<file path="config.mk">
export PLATFORM = ihp-sg13g2
export DESIGN_NAME = uart_tx_param_flat
export DESIGN_NICKNAME = d
export VERILOG_FILES = /design/src/rtl/uart_pkg.sv /design/src/rtl/uart_tx_param_if.sv /design/src/rtl/uart_tx_param.sv /design/src/flat_wrapper.sv
export SDC_FILE = /design/constraint.sdc
export NUM_CORES = 1
export LEC_CHECK = 0
export BUFFER_PORTS_ARGS = -buffer_cell sg13g2_buf_2
export CAP_MARGIN = 25
export CORE_MARGIN = 30
export CORE_UTILIZATION = 40
export CTS_CLUSTER_SIZE = 8
export DETAILED_ROUTE_END_ITERATION = 8
export GPL_ROUTABILITY_DRIVEN = 0
export REMOVE_ABC_BUFFERS = 1
export SLEW_MARGIN = 5
export SYNTH_ARGS = -nofsm -noshare
export SYNTH_HDL_FRONTEND = slang
export SYNTH_SLANG_ARGS = --single-unit
export TNS_END_PERCENT = 1
</file>
<file path="constraint.sdc">
create_clock -name i_clk -period 1.9 [get_ports i_clk]
set_clock_uncertainty 0.15 [all_clocks]
set_input_delay 0.19 -clock i_clk [delete_from_list [all_inputs] [get_ports i_clk]]
set_output_delay 0.19 -clock i_clk [all_outputs]
set_load 0.01 [all_outputs]
</file>
<file path="src/rtl/uart_pkg.sv">
// Shared UART definitions: one-hot state encoding, parity-mode codes and default
// frame parameters, common to the transmitter and the matching receiver.
`timescale 1ns/1ps
package uart_pkg;

    localparam int DEF_WIDTH_WORD    = 8;
    localparam int DEF_CANT_BIT_STOP = 2;
    localparam int DEF_OVERSAMPLE    = 16;

    typedef enum logic [4:0] {
        ST_IDLE   = 5'b00001,
        ST_START  = 5'b00010,
        ST_DATA   = 5'b00100,
        ST_PARITY = 5'b01000,
        ST_STOP   = 5'b10000
    } state_t;

    localparam logic [1:0] PAR_NONE = 2'b00;
    localparam logic [1:0] PAR_EVEN = 2'b01;
    localparam logic [1:0] PAR_ODD  = 2'b10;

    // Mode 2'b11 is reserved and behaves as no parity.
    function automatic logic parity_enabled(input logic [1:0] mode);
        return (mode == PAR_EVEN) || (mode == PAR_ODD);
    endfunction

    // Words narrower than 9 bits are zero-extended, which leaves the XOR unchanged.
    function automatic logic parity_value(input logic [8:0] data, input logic [1:0] mode);
        return (^data) ^ (mode == PAR_ODD);
    endfunction

endpackage

</file>
<file path="src/rtl/uart_tx_param_if.sv">
// Request/serial-line bundle between the command logic, the baud generator and the
// transmitter; master drives the request side, slave is the transmitter.
`timescale 1ns/1ps
interface uart_tx_param_if import uart_pkg::*; #(
    parameter int WIDTH_WORD = DEF_WIDTH_WORD
);

    logic                  i_tick;
    logic [WIDTH_WORD-1:0] i_data_in;
    logic [1:0]            i_parity_mode;
    logic                  i_tx_start;
    logic                  o_bit_tx;
    logic                  o_busy;
    logic                  o_tx_done;

    modport master (
        output i_tick, i_data_in, i_parity_mode, i_tx_start,
        input  o_bit_tx, o_busy, o_tx_done
    );

    modport slave (
        input  i_tick, i_data_in, i_parity_mode, i_tx_start,
        output o_bit_tx, o_busy, o_tx_done
    );

endinterface

</file>
<file path="src/rtl/uart_tx_param.sv">
// Parametrised UART transmitter: start bit, LSB-first data, optional parity and
// 1-2 stop bits, each bit lasting OVERSAMPLE ticks of the baud enable.
`timescale 1ns/1ps
module uart_tx_param import uart_pkg::*; #(
    parameter int WIDTH_WORD    = DEF_WIDTH_WORD,
    parameter int CANT_BIT_STOP = DEF_CANT_BIT_STOP,
    parameter int OVERSAMPLE    = DEF_OVERSAMPLE
) (
    input  logic           i_clk,
    input  logic           i_reset,
    uart_tx_param_if.slave tx_if
);

    localparam int TICK_W = $clog2(OVERSAMPLE);
    localparam int BIT_W  = $clog2(WIDTH_WORD + 1);

    localparam logic [TICK_W-1:0] TICK_LAST = TICK_W'(OVERSAMPLE - 1);
    localparam logic [BIT_W-1:0]  BIT_LAST  = BIT_W'(WIDTH_WORD - 1);
    localparam logic              STOP_LAST = 1'(CANT_BIT_STOP - 1);

    if (WIDTH_WORD < 5 || WIDTH_WORD > 9) begin : g_chk_width
        $error("uart_tx_param: WIDTH_WORD must be in 5..9");
    end
    if (CANT_BIT_STOP < 1 || CANT_BIT_STOP > 2) begin : g_chk_stop
        $error("uart_tx_param: CANT_BIT_STOP must be 1 or 2");
    end
    if (OVERSAMPLE < 2) begin : g_chk_os
        $error("uart_tx_param: OVERSAMPLE must be at least 2");
    end

    state_t                state,    state_nxt;
    logic [TICK_W-1:0]     tick_cnt, tick_nxt;
    logic [BIT_W-1:0]      bit_cnt,  bit_nxt;
    logic                  stop_cnt, stop_nxt;
    logic [WIDTH_WORD-1:0] shift_reg, shift_nxt;
    logic                  par_en,   par_en_nxt;
    logic                  par_bit,  par_bit_nxt;
    logic                  bit_tx,   bit_tx_nxt;
    logic                  busy,     busy_nxt;
    logic                  tx_done,  tx_done_nxt;
    logic                  bit_end;

    assign bit_end = tx_if.i_tick && (tick_cnt == TICK_LAST);

    always_comb begin
        state_nxt   = state;
        tick_nxt    = tick_cnt;
        bit_nxt     = bit_cnt;
        stop_nxt    = stop_cnt;
        shift_nxt   = shift_reg;
        par_en_nxt  = par_en;
        par_bit_nxt = par_bit;
        bit_tx_nxt  = bit_tx;
        busy_nxt    = busy;
        tx_done_nxt = 1'b0;

        // The bit timer only runs inside a frame; IDLE holds it at zero.
        if (state != ST_IDLE && tx_if.i_tick) begin
            tick_nxt = bit_end ? '0 : tick_cnt + TICK_W'(1);
        end

        unique case (state)
            ST_IDLE: begin
                if (tx_if.i_tx_start) begin
                    shift_nxt   = tx_if.i_data_in;
                    par_en_nxt  = parity_enabled(tx_if.i_parity_mode);
                    par_bit_nxt = parity_value(9'(tx_if.i_data_in), tx_if.i_parity_mode);
                    tick_nxt    = '0;
                    bit_nxt     = '0;
                    stop_nxt    = 1'b0;
                    bit_tx_nxt  = 1'b0;
                    busy_nxt    = 1'b1;
                    state_nxt   = ST_START;
                end
            end
            ST_START: begin
                if (bit_end) begin
                    bit_tx_nxt = shift_reg[0];
                    state_nxt  = ST_DATA;
                end
            end
            ST_DATA: begin
                if (bit_end) begin
                    bit_nxt   = bit_cnt + BIT_W'(1);
                    shift_nxt = shift_reg >> 1;
                    if (bit_cnt == BIT_LAST) begin
                        if (par_en) begin
                            bit_tx_nxt = par_bit;
                            state_nxt  = ST_PARITY;
                        end else begin
                            bit_tx_nxt = 1'b1;
                            state_nxt  = ST_STOP;
                        end
                    end else begin
                        bit_tx_nxt = shift_reg[1];
                    end
                end
            end
            ST_PARITY: begin
                if (bit_end) begin
                    bit_tx_nxt = 1'b1;
                    state_nxt  = ST_STOP;
                end
            end
            ST_STOP: begin
                if (bit_end) begin
                    if (stop_cnt == STOP_LAST) begin
                        stop_nxt    = 1'b0;
                        busy_nxt    = 1'b0;
                        tx_done_nxt = 1'b1;
                        state_nxt   = ST_IDLE;
                    end else begin
                        stop_nxt = 1'b1;
                    end
                end
            end
            default: begin
                bit_tx_nxt = 1'b1;
                busy_nxt   = 1'b0;
                state_nxt  = ST_IDLE;
            end
        endcase
    end

    always_ff @(posedge i_clk) begin
        if (!i_reset) begin
            state     <= ST_IDLE;
            tick_cnt  <= '0;
            bit_cnt   <= '0;
            stop_cnt  <= 1'b0;
            shift_reg <= '0;
            par_en    <= 1'b0;
            par_bit   <= 1'b0;
            bit_tx    <= 1'b1;
            busy      <= 1'b0;
            tx_done   <= 1'b0;
        end else begin
            state     <= state_nxt;
            tick_cnt  <= tick_nxt;
            bit_cnt   <= bit_nxt;
            stop_cnt  <= stop_nxt;
            shift_reg <= shift_nxt;
            par_en    <= par_en_nxt;
            par_bit   <= par_bit_nxt;
            bit_tx    <= bit_tx_nxt;
            busy      <= busy_nxt;
            tx_done   <= tx_done_nxt;
        end
    end

    assign tx_if.o_bit_tx  = bit_tx;
    assign tx_if.o_busy    = busy;
    assign tx_if.o_tx_done = tx_done;

endmodule

</file>
<file path="src/flat_wrapper.sv">
// flat-port wrapper written by rule: the top's interface ports become plain ports
module uart_tx_param_flat import uart_pkg::*;
#(
    parameter int WIDTH_WORD    = DEF_WIDTH_WORD,
    parameter int CANT_BIT_STOP = DEF_CANT_BIT_STOP,
    parameter int OVERSAMPLE    = DEF_OVERSAMPLE
)
  (i_clk, i_reset, tx_if_i_tick, tx_if_i_data_in, tx_if_i_parity_mode, tx_if_i_tx_start, tx_if_o_bit_tx, tx_if_o_busy, tx_if_o_tx_done);
  uart_tx_param_if #(.WIDTH_WORD(WIDTH_WORD)) tx_if_i ();
  input  logic i_clk;
  input  logic i_reset;
  input wire logic [$bits(tx_if_i.i_tick)-1:0] tx_if_i_tick;
  input wire logic [$bits(tx_if_i.i_data_in)-1:0] tx_if_i_data_in;
  input wire logic [$bits(tx_if_i.i_parity_mode)-1:0] tx_if_i_parity_mode;
  input wire logic [$bits(tx_if_i.i_tx_start)-1:0] tx_if_i_tx_start;
  output wire logic [$bits(tx_if_i.o_bit_tx)-1:0] tx_if_o_bit_tx;
  output wire logic [$bits(tx_if_i.o_busy)-1:0] tx_if_o_busy;
  output wire logic [$bits(tx_if_i.o_tx_done)-1:0] tx_if_o_tx_done;
  assign tx_if_i.i_tick = tx_if_i_tick;
  assign tx_if_i.i_data_in = tx_if_i_data_in;
  assign tx_if_i.i_parity_mode = tx_if_i_parity_mode;
  assign tx_if_i.i_tx_start = tx_if_i_tx_start;
  assign tx_if_o_bit_tx = tx_if_i.o_bit_tx;
  assign tx_if_o_busy = tx_if_i.o_busy;
  assign tx_if_o_tx_done = tx_if_i.o_tx_done;
  uart_tx_param #(.WIDTH_WORD(WIDTH_WORD), .CANT_BIT_STOP(CANT_BIT_STOP), .OVERSAMPLE(OVERSAMPLE)) u_core (.i_clk(i_clk), .i_reset(i_reset), .tx_if(tx_if_i));
endmodule
</file>
* Word level (Yosys, flattened, before mapping)
Cells that the tools add are included.
** Operators by class
- $add $sub $neg :: 2
- Equal/unequal tests :: 17
- Muxes and demuxes :: 34
- Bitwise operators :: 3
- Reductions and logical operators :: 14
** Operator list (count)
- 5-bit 2-to-1 mux :: 8
- 5-bit one-hot mux with 5 select lines :: 1
- 4-bit 2-to-1 mux :: 6
- 8-bit 2-to-1 mux :: 2
- 8-bit one-hot mux with 2 select lines :: 1
- 1-bit 2-to-1 mux :: 12
- 2-bit by 1-bit inequality test with 1-bit output (second input constant) :: 6
- 3-bit AND reduction :: 3
- 9-bit XOR reduction :: 1
- 4-bit by 1-bit adder with 4-bit output (second input constant) :: 2
- 4-bit one-hot mux with 2 select lines :: 1
- 7-bit AND reduction :: 1
- 5-bit by 1-bit equality test with 1-bit output (second input constant) :: 1
- 5-bit by 2-bit equality test with 1-bit output (second input constant) :: 1
- 5-bit by 3-bit equality test with 1-bit output (second input constant) :: 1
- 5-bit by 4-bit equality test with 1-bit output (second input constant) :: 1
- 5-bit equality test (second input constant) :: 1
- 5-bit by 1-bit inequality test with 1-bit output (second input constant) :: 1
- 1-bit one-hot mux with 5 select lines :: 1
- 5-bit AND reduction :: 1
- 4-bit by 3-bit equality test with 1-bit output (second input constant) :: 1
- 4-bit equality test (second input constant) :: 1
- 4-bit AND reduction :: 1
- 2-bit nonzero test :: 2
- 11 further kinds :: 13
** Word-level totals
- Bits in registers :: 27
- Input bits :: 14
- Word-level logic and storage cells :: 80

* Longest topological paths before layout
Gate-level depths: netlist of the first run.
- Depth after elaboration :: 6
- Depth in mapped cells :: 8
- Gate-level depth less buffers :: 5

* Least setup slack after synthesis of the first run
No wires, ideal clock.
- Kind :: reg2reg
- Start point :: register u_core.tick_cnt[1]
- End point :: register u_core.state[3]
- Setup time :: 118 ps
- Data arrival time :: 1058 ps
- Data required time :: 1632 ps
- Path slack :: 573 ps
- Stages on the path, launching flop included :: 6
- Period minus slack after synthesis :: 1327 ps
- Cell sequence :: dfrbpq_1 and3_1 nand4_1 a221oi_1 nand2_2 mux2_1
** Between the ends
- Word-level cells in the longest chain between the ends :: 4
- Elaborated cells on any way between the ends :: 7
** Ends and longest elaborated chain
- start, declared :: line uart_tx_param.sv:32 : logic [TICK_W-1:0] tick_cnt, tick_nxt;
- start signal, assigned :: line uart_tx_param.sv:139 : tick_cnt <= tick_nxt;
- 4-bit equality test (*) :: line uart_tx_param.sv:43 : assign bit_end = tx_if.i_tick && (tick_cnt == TICK_LAST);
- 1-bit logical AND (*) :: line uart_tx_param.sv:43
- 2-bit by 1-bit inequality test with 1-bit output (no source line)
- 7-bit AND reduction (no source line) (*)
- end signal, assigned :: line uart_tx_param.sv:138 : state <= state_nxt;
- end, declared :: line uart_tx_param.sv:31 : state_t state, state_nxt;
Every way passes the cells marked *; elsewhere a longest branch is shown, timed or not.
A chain may end at the register's enable or synchronous reset.

* Worst setup path in the final report of the first run
- Start point :: register u_core.tick_cnt[1]
- End point :: register u_core.bit_cnt[1]
** Between the ends
- Word-level cells in the longest chain between the ends :: 4
** Ends and longest elaborated chain
- 4-bit equality test :: line uart_tx_param.sv:43
- 1-bit logical AND :: line uart_tx_param.sv:43
- 2-bit by 1-bit inequality test with 1-bit output (no source line)
- 3-bit AND reduction (no source line)
- end signal, assigned :: line uart_tx_param.sv:140 : bit_cnt <= bit_nxt;
- end, declared :: line uart_tx_param.sv:33 : logic [BIT_W-1:0] bit_cnt, bit_nxt;
No other way between the ends.

==> results.tsv, run 1 <==
stage	metric	value	unit
clock_tree	clock_latency	0.20	ns
timing	setup_viol	0	
worst_hold_path	hp-start	tx_if_i_data_in[7]	
routing	drt_iter0_markers	51	
timing	slew_headroom	0.864	
layout	largest_register_ffs	8	
layout	final_cell_mix	dfrbpq_1, tiehi, a21oi_1	
layout	regArea	1320	sq um
layout	fin_area	3470	sq um
routing	dr.pass1.iters	4	
global_route	antenna_found_initial	0	
synthesis	synth_area	3070	sq um
power_and_ir_drop	max-vdd-ir-drop	2.96	mV
worst_setup_path	path_max_fanout	8	
timing	fin_crit_sh	0.822	
routing	wl	5.42	mm
synthesis	synth.avg_cell_area	15.2	sq um
clock_tree	ctsResizeCount	0	
synthesis	seq_area_frac_synth	0.430	
power_and_ir_drop	p_int	1.02	mW
die	dieWidth	148	um
routing	metal4_length	51	um
synthesis	synth_cell_types	31	
power_and_ir_drop	clkPwrFrac	0.172	
clock_tree	htreeDepth	2	
global_route	grt_pass1_vias	1499	
worst_setup_path	worstSetupPathType	reg -> reg	
synthesis	synth_top_area_cell	dfrbpq_1	
worst_setup_path	arrival	1.49	ns
synthesis	synth_top_area_share	0.430	
worst_setup_path	regToRegSetupSlack	0.34	ns
global_route	grt_pass1_wl	8.76	mm
clock_tree	clk_pin_slew	0.05	ns
flow_run	maxCapViolations	0	
layout	antennaDiodeCount	0	
routing	num_vias	1484	
worst_setup_path	regToRegEndpoint	u_core.bit_cnt[1]	
clock_tree	cts_buffers	5	
placed_design	placed_area	3390	sq um
timing	fin_setup_tns	0	ns
timing	worst_slew_pin_slew	0.342	ns
placed_design	portBuffers	16	
layout	fillers	456	
routing	wire_per_inst	21.8	um
synthesis	synth_cells	202	
global_route	track_usage	0.0350	
timing	drv_fanout	0	
clock_tree	clock_tree.root_cell	buf_4	
global_route	grt_max_degree	9	
clock_tree	hold_buffers	0	
layout	multi_input_area	1600	sq um
timing	final_max_slew_viol_count	0	
clock_tree	clock_sinks	27	
worst_setup_path	crit_path_start_kind	flip-flop	
synthesis	ys_warn_count	1	
die	start_util	0.405	
worst_setup_path	worstPathRequired	1.83	ns
placed_design	dp_hpwl	4.18	mm
layout	drive_gt1_frac	0.100	
routing	viasPerCell	5.96	
clock_tree	cts_setup_buffers	0	
power_and_ir_drop	switching_share	0.207	
routing	final_antenna_net_count	0	
die	core_area	7600	sq um
worst_setup_path	reg2reg_from	u_core.tick_cnt[1]	
routing	dr_wl_metal3	2.59	mm
routing	wl_metal2	2.78	mm
timing	rsz0062_at_grt	no	
die	dieArea	21800	sq um
power_and_ir_drop	p_per_area	370	nW/um^2
worst_setup_path	endpoint_kind	flip-flop	
power_and_ir_drop	power_switching	0.265	mW
power_and_ir_drop	p_leak	270	nW
routing	drcViolationCount	0	
timing	clock.fmax	0.641	GHz
power_and_ir_drop	combPwrFrac	0.165	
global_route	overflow	0	
worst_setup_path	ff2ff_path_depth	6	
timing	hold_viol_final	0	
clock_tree	cts_tree	built	
die	taps	0	
routing	top_layer_used	Metal4	
clock_tree	max-clock-path-buffers	2	
die	num_rows	23	
layout	finalNetCount	264	
power_and_ir_drop	pwr-share-seq	0.664	
worst_hold_path	hold_path_class	in -> reg	
timing	period_needed	1.56	ns
worst_hold_path	min_to	u_core.shift_reg[7]	
synthesis	yosys-top-cells-area	dfrbpq_1, a21oi_1, nor3_1	
status	status	finished clean	
die	die_y	148	um
layout	syn_to_final_growth	12.9	%
die	num_io_pins	17	
worst_hold_path	min_delay_path_depth	3	
synthesis	ys_seq_elements	27	
[worst max path at each step]
stage,startpoint,to,slack (ns),cells after the start
2_1_floorplan,u_core.state[3],u_core.bit_cnt[1],0.48,5
5_1_grt,u_core.tick_cnt[1],u_core.bit_cnt[1],0.27,6
3_5_place_dp,tx_if_i_tick,u_core.bit_cnt[1],0.34,7
4_1_cts,u_core.tick_cnt[1],u_core.bit_cnt[1],0.35,6
6_report,u_core.tick_cnt[1],u_core.bit_cnt[1],0.34,6
3_3_place_gp,tx_if_i_tick,u_core.bit_cnt[1],0.32,7
[Yosys cell counts (all sizes together)]
cell type	n
dfrbpq	27
a21oi	26
nor3	23
nand3	17
nand2	13
buf	12
o21ai	11
mux2	10
nor2	9
inv	8
xnor2	8
and2	6
and3	5
or2	4
a21o	3
nand2b	3
nor4	3
a221oi	2
nand3b	2
nor2b	2
or4	2
a22oi	1
and4	1
nand4	1
or3	1
tiehi	1
xor2	1
[cells by family after synthesis]
| group | synth area share |
|---|---|
| multiplexers | 0.0590 |
| other | 0.00236 |
| buffers and inverters | 0.0455 |
| flip-flops | 0.430 |
| AO/OA/AOI/OAI | 0.136 |
| XOR/XNOR | 0.0425 |
| AND/OR/NAND/NOR | 0.284 |
[final cells by class]
| class | count | area share |
|---|---|---|
| sequential | 27 | 0.381 |
| tie | 27 | 0.0565 |
| inverter | 8 | 0.0126 |
| clock inverter | 1 | 0.00157 |
| clock buffer | 5 | 0.0209 |
| multi-input combinational | 154 | 0.462 |
| timing repair buffer | 27 | 0.0649 |
[worst max-delay path, cell delays in order (launching register included)]
cell	delay (ns)
dfrbpq_1	0.23
and3_1	0.16
nand3_1	0.27
buf_1	0.17
nand2_1	0.16
nand3_1	0.14
mux2_1	0.16
[per-stage QoR]
step	std cells	setup slack, ns	power, mW	util	hold slack [ns]
after detailed placement	243	0.342	1.07	0.446	0.132
after floorplan	216	0.475	1.00	-	0.105
final	249	0.339	1.28	0.457	0.0380
after global routing	249	0.271	1.34	0.457	0.0367
after CTS	249	0.349	1.29	0.457	0.0282
after global placement	243	0.324	1.07	0.446	0.132
[layer usage]
metal	vias up	GRT usage
Metal2	662	0.0817
Metal5	-	0
Metal4	0	0
Metal1	802	-
Metal3	20	0.0602
[power by group through the flow]
stage / Combinational (mW) / Clock, mW / Sequential, mW
3_3_place_gp: 0.208 / 0 / 0.862
4_1_cts: 0.210 / 0.231 / 0.851
5_1_grt: 0.235 / 0.248 / 0.854
2_1_floorplan: 0.144 / 0 / 0.859
3_5_place_dp: 0.209 / 0 / 0.862
6_report: 0.211 / 0.220 / 0.851
(Power assumes the default switching activity.)
==> inputs of run 2 (changes only) <==
- clock period: 1.9 -> 1.45 ns (I/O delays scaled with it)
==> run 2 against run 1 <==
Effect of this change: non-clock buffer count grew 21; worst setup slack got worse by 0.29 ns; worst hold slack worse by 0.011 ns; largest power group unchanged; sequential share of layout area down 2.2 points; critical path type unchanged.
==> results.tsv, run 2 (synthesized netlist as in run 1, its figures left out) <==
stage	metric	value	unit
global_route	grt_pass1_wl	9.55	mm
routing	viasPerCell	5.79	
timing	period_needed	1.40	ns
status	status	finished clean	
routing	final_antenna_net_count	0	
clock_tree	htreeDepth	2	
clock_tree	clk_pin_slew	0.05	ns
worst_setup_path	ff2ff_path_depth	6	
timing	setup_viol	0	
layout	largest_register_ffs	8	
power_and_ir_drop	p_per_area	468	nW/um^2
routing	num_vias	1563	
layout	regArea	1320	sq um
clock_tree	cts_buffers	5	
global_route	overflow	0	
die	die_y	148	um
timing	final_max_slew_viol_count	0	
worst_setup_path	path_max_fanout	5	
die	taps	0	
placed_design	portBuffers	16	
timing	worst_slew_pin_slew	0.261	ns
timing	hold_viol_final	0	
routing	dr.pass1.iters	4	
die	start_util	0.405	
layout	finalNetCount	285	
routing	drcViolationCount	0	
routing	wire_per_inst	21.6	um
layout	fillers	481	
flow_run	maxCapViolations	0	
die	num_rows	23	
layout	fin_util	0.485	
clock_tree	clock_latency	0.19	ns
layout	antennaDiodeCount	0	
worst_setup_path	worstPathRequired	1.38	ns
layout	syn_to_final_growth	19.8	%
die	core_area	7600	sq um
timing	rsz0062_at_grt	yes	
global_route	track_usage	0.0375	
global_route	grt_pass1_vias	1615	
timing	fin_crit_sh	0.965	
clock_tree	max-clock-path-buffers	2	
layout	multi_input_area	1610	sq um
routing	drt_iter0_markers	84	
power_and_ir_drop	p_leak	253	nW
timing	fin_setup_tns	0	ns
timing	setup_ws	0.0506	ns
clock_tree	clock_sinks	27	
layout	stdcell_count	270	
die	dieArea	21800	sq um
worst_setup_path	worstSetupPathType	reg -> reg	
die	dieWidth	148	um
global_route	grt_max_degree	9	
placed_design	dp_cells	258	
worst_setup_path	arrival	1.33	ns
timing	drv_fanout	0	
placed_design	dp_hpwl	4.68	mm
placed_design	place_ws	0.0752	ns
layout	drive_gt1_frac	0.122	
power_and_ir_drop	max-vdd-ir-drop	3.59	mV
timing	clock.fmax	0.715	GHz
clock_tree	cts_tree	built	
clock_tree	clock_tree.root_cell	buf_4	
worst_setup_path	crit_path_start_kind	flip-flop	
die	num_io_pins	17	
worst_hold_path	min_delay_path_depth	3	
worst_hold_path	hold_path_class	in -> reg	
timing	slew_headroom	0.896	
worst_setup_path	endpoint_kind	flip-flop	
global_route	antenna_found_initial	0	
routing	wl	5.84	mm
layout	final_cell_mix	dfrbpq_1, tiehi, a21oi_1	
-- run 2: per-layer routing --
metal / wire length, um / track usage / vias to the layer above
Metal1: - / - / 844
Metal2: 3070 / 0.0905 / 704
Metal3: 2670 / 0.0623 / 15
Metal4: 107 / 0 / 0
Metal5: 0 / 0 / -
-- run 2: final timing paths --
path	start	slack [ns]	to
min reg2reg	u_core.shift_reg[2]	0.15	u_core.shift_reg[2]
max reg2reg	u_core.state[1]	0.05	u_core.state[3]
max	u_core.state[1]	0.05	u_core.state[3]
min	tx_if_i_tick	0.03	u_core.tick_cnt[0]
-- run 2: cell type report --
class,instances,share of cell area
clock buffers,5,0.0197
tie cells,27,0.0532
clock inverters,1,0.00148
inverters,8,0.0118
multi-input cells,154,0.436
flip-flops and latches,27,0.359
repair buffers,48,0.119
-- run 2: worst max-delay path: stages (launching register included) --
cell      delay [ns]
dfrbpq_1        0.21
buf_1           0.12
nor2b_1         0.17
or3_1           0.14
nand3_1         0.24
nand2_2         0.09
mux2_1          0.17
-- run 2: where the power goes --
group          total [mW]  internal, mW  switching [mW]
clock               0.282         0.130           0.152
combinational       0.328         0.148           0.179
sequential           1.11          1.09          0.0263
total                1.72          1.37           0.357
-- run 2: per-stage QoR --
step           instance area [sq um]  power (mW)  hold slack [ns]
2_1_floorplan                   3170        1.31           0.0604
3_3_place_gp                    3530        1.43            0.132
3_5_place_dp                    3530        1.44            0.134
4_1_cts                         3650        1.73           0.0202
5_1_grt                         3680        1.80           0.0278
6_report                        3680        1.72           0.0272
-- run 2: repair_timing --
action,in CTS,in global routing
hold buffers,2,0
endpoints found under the setup margin,0,15
endpoints found under the hold margin,2,0
gates resized for setup,0,4
setup buffers,0,4
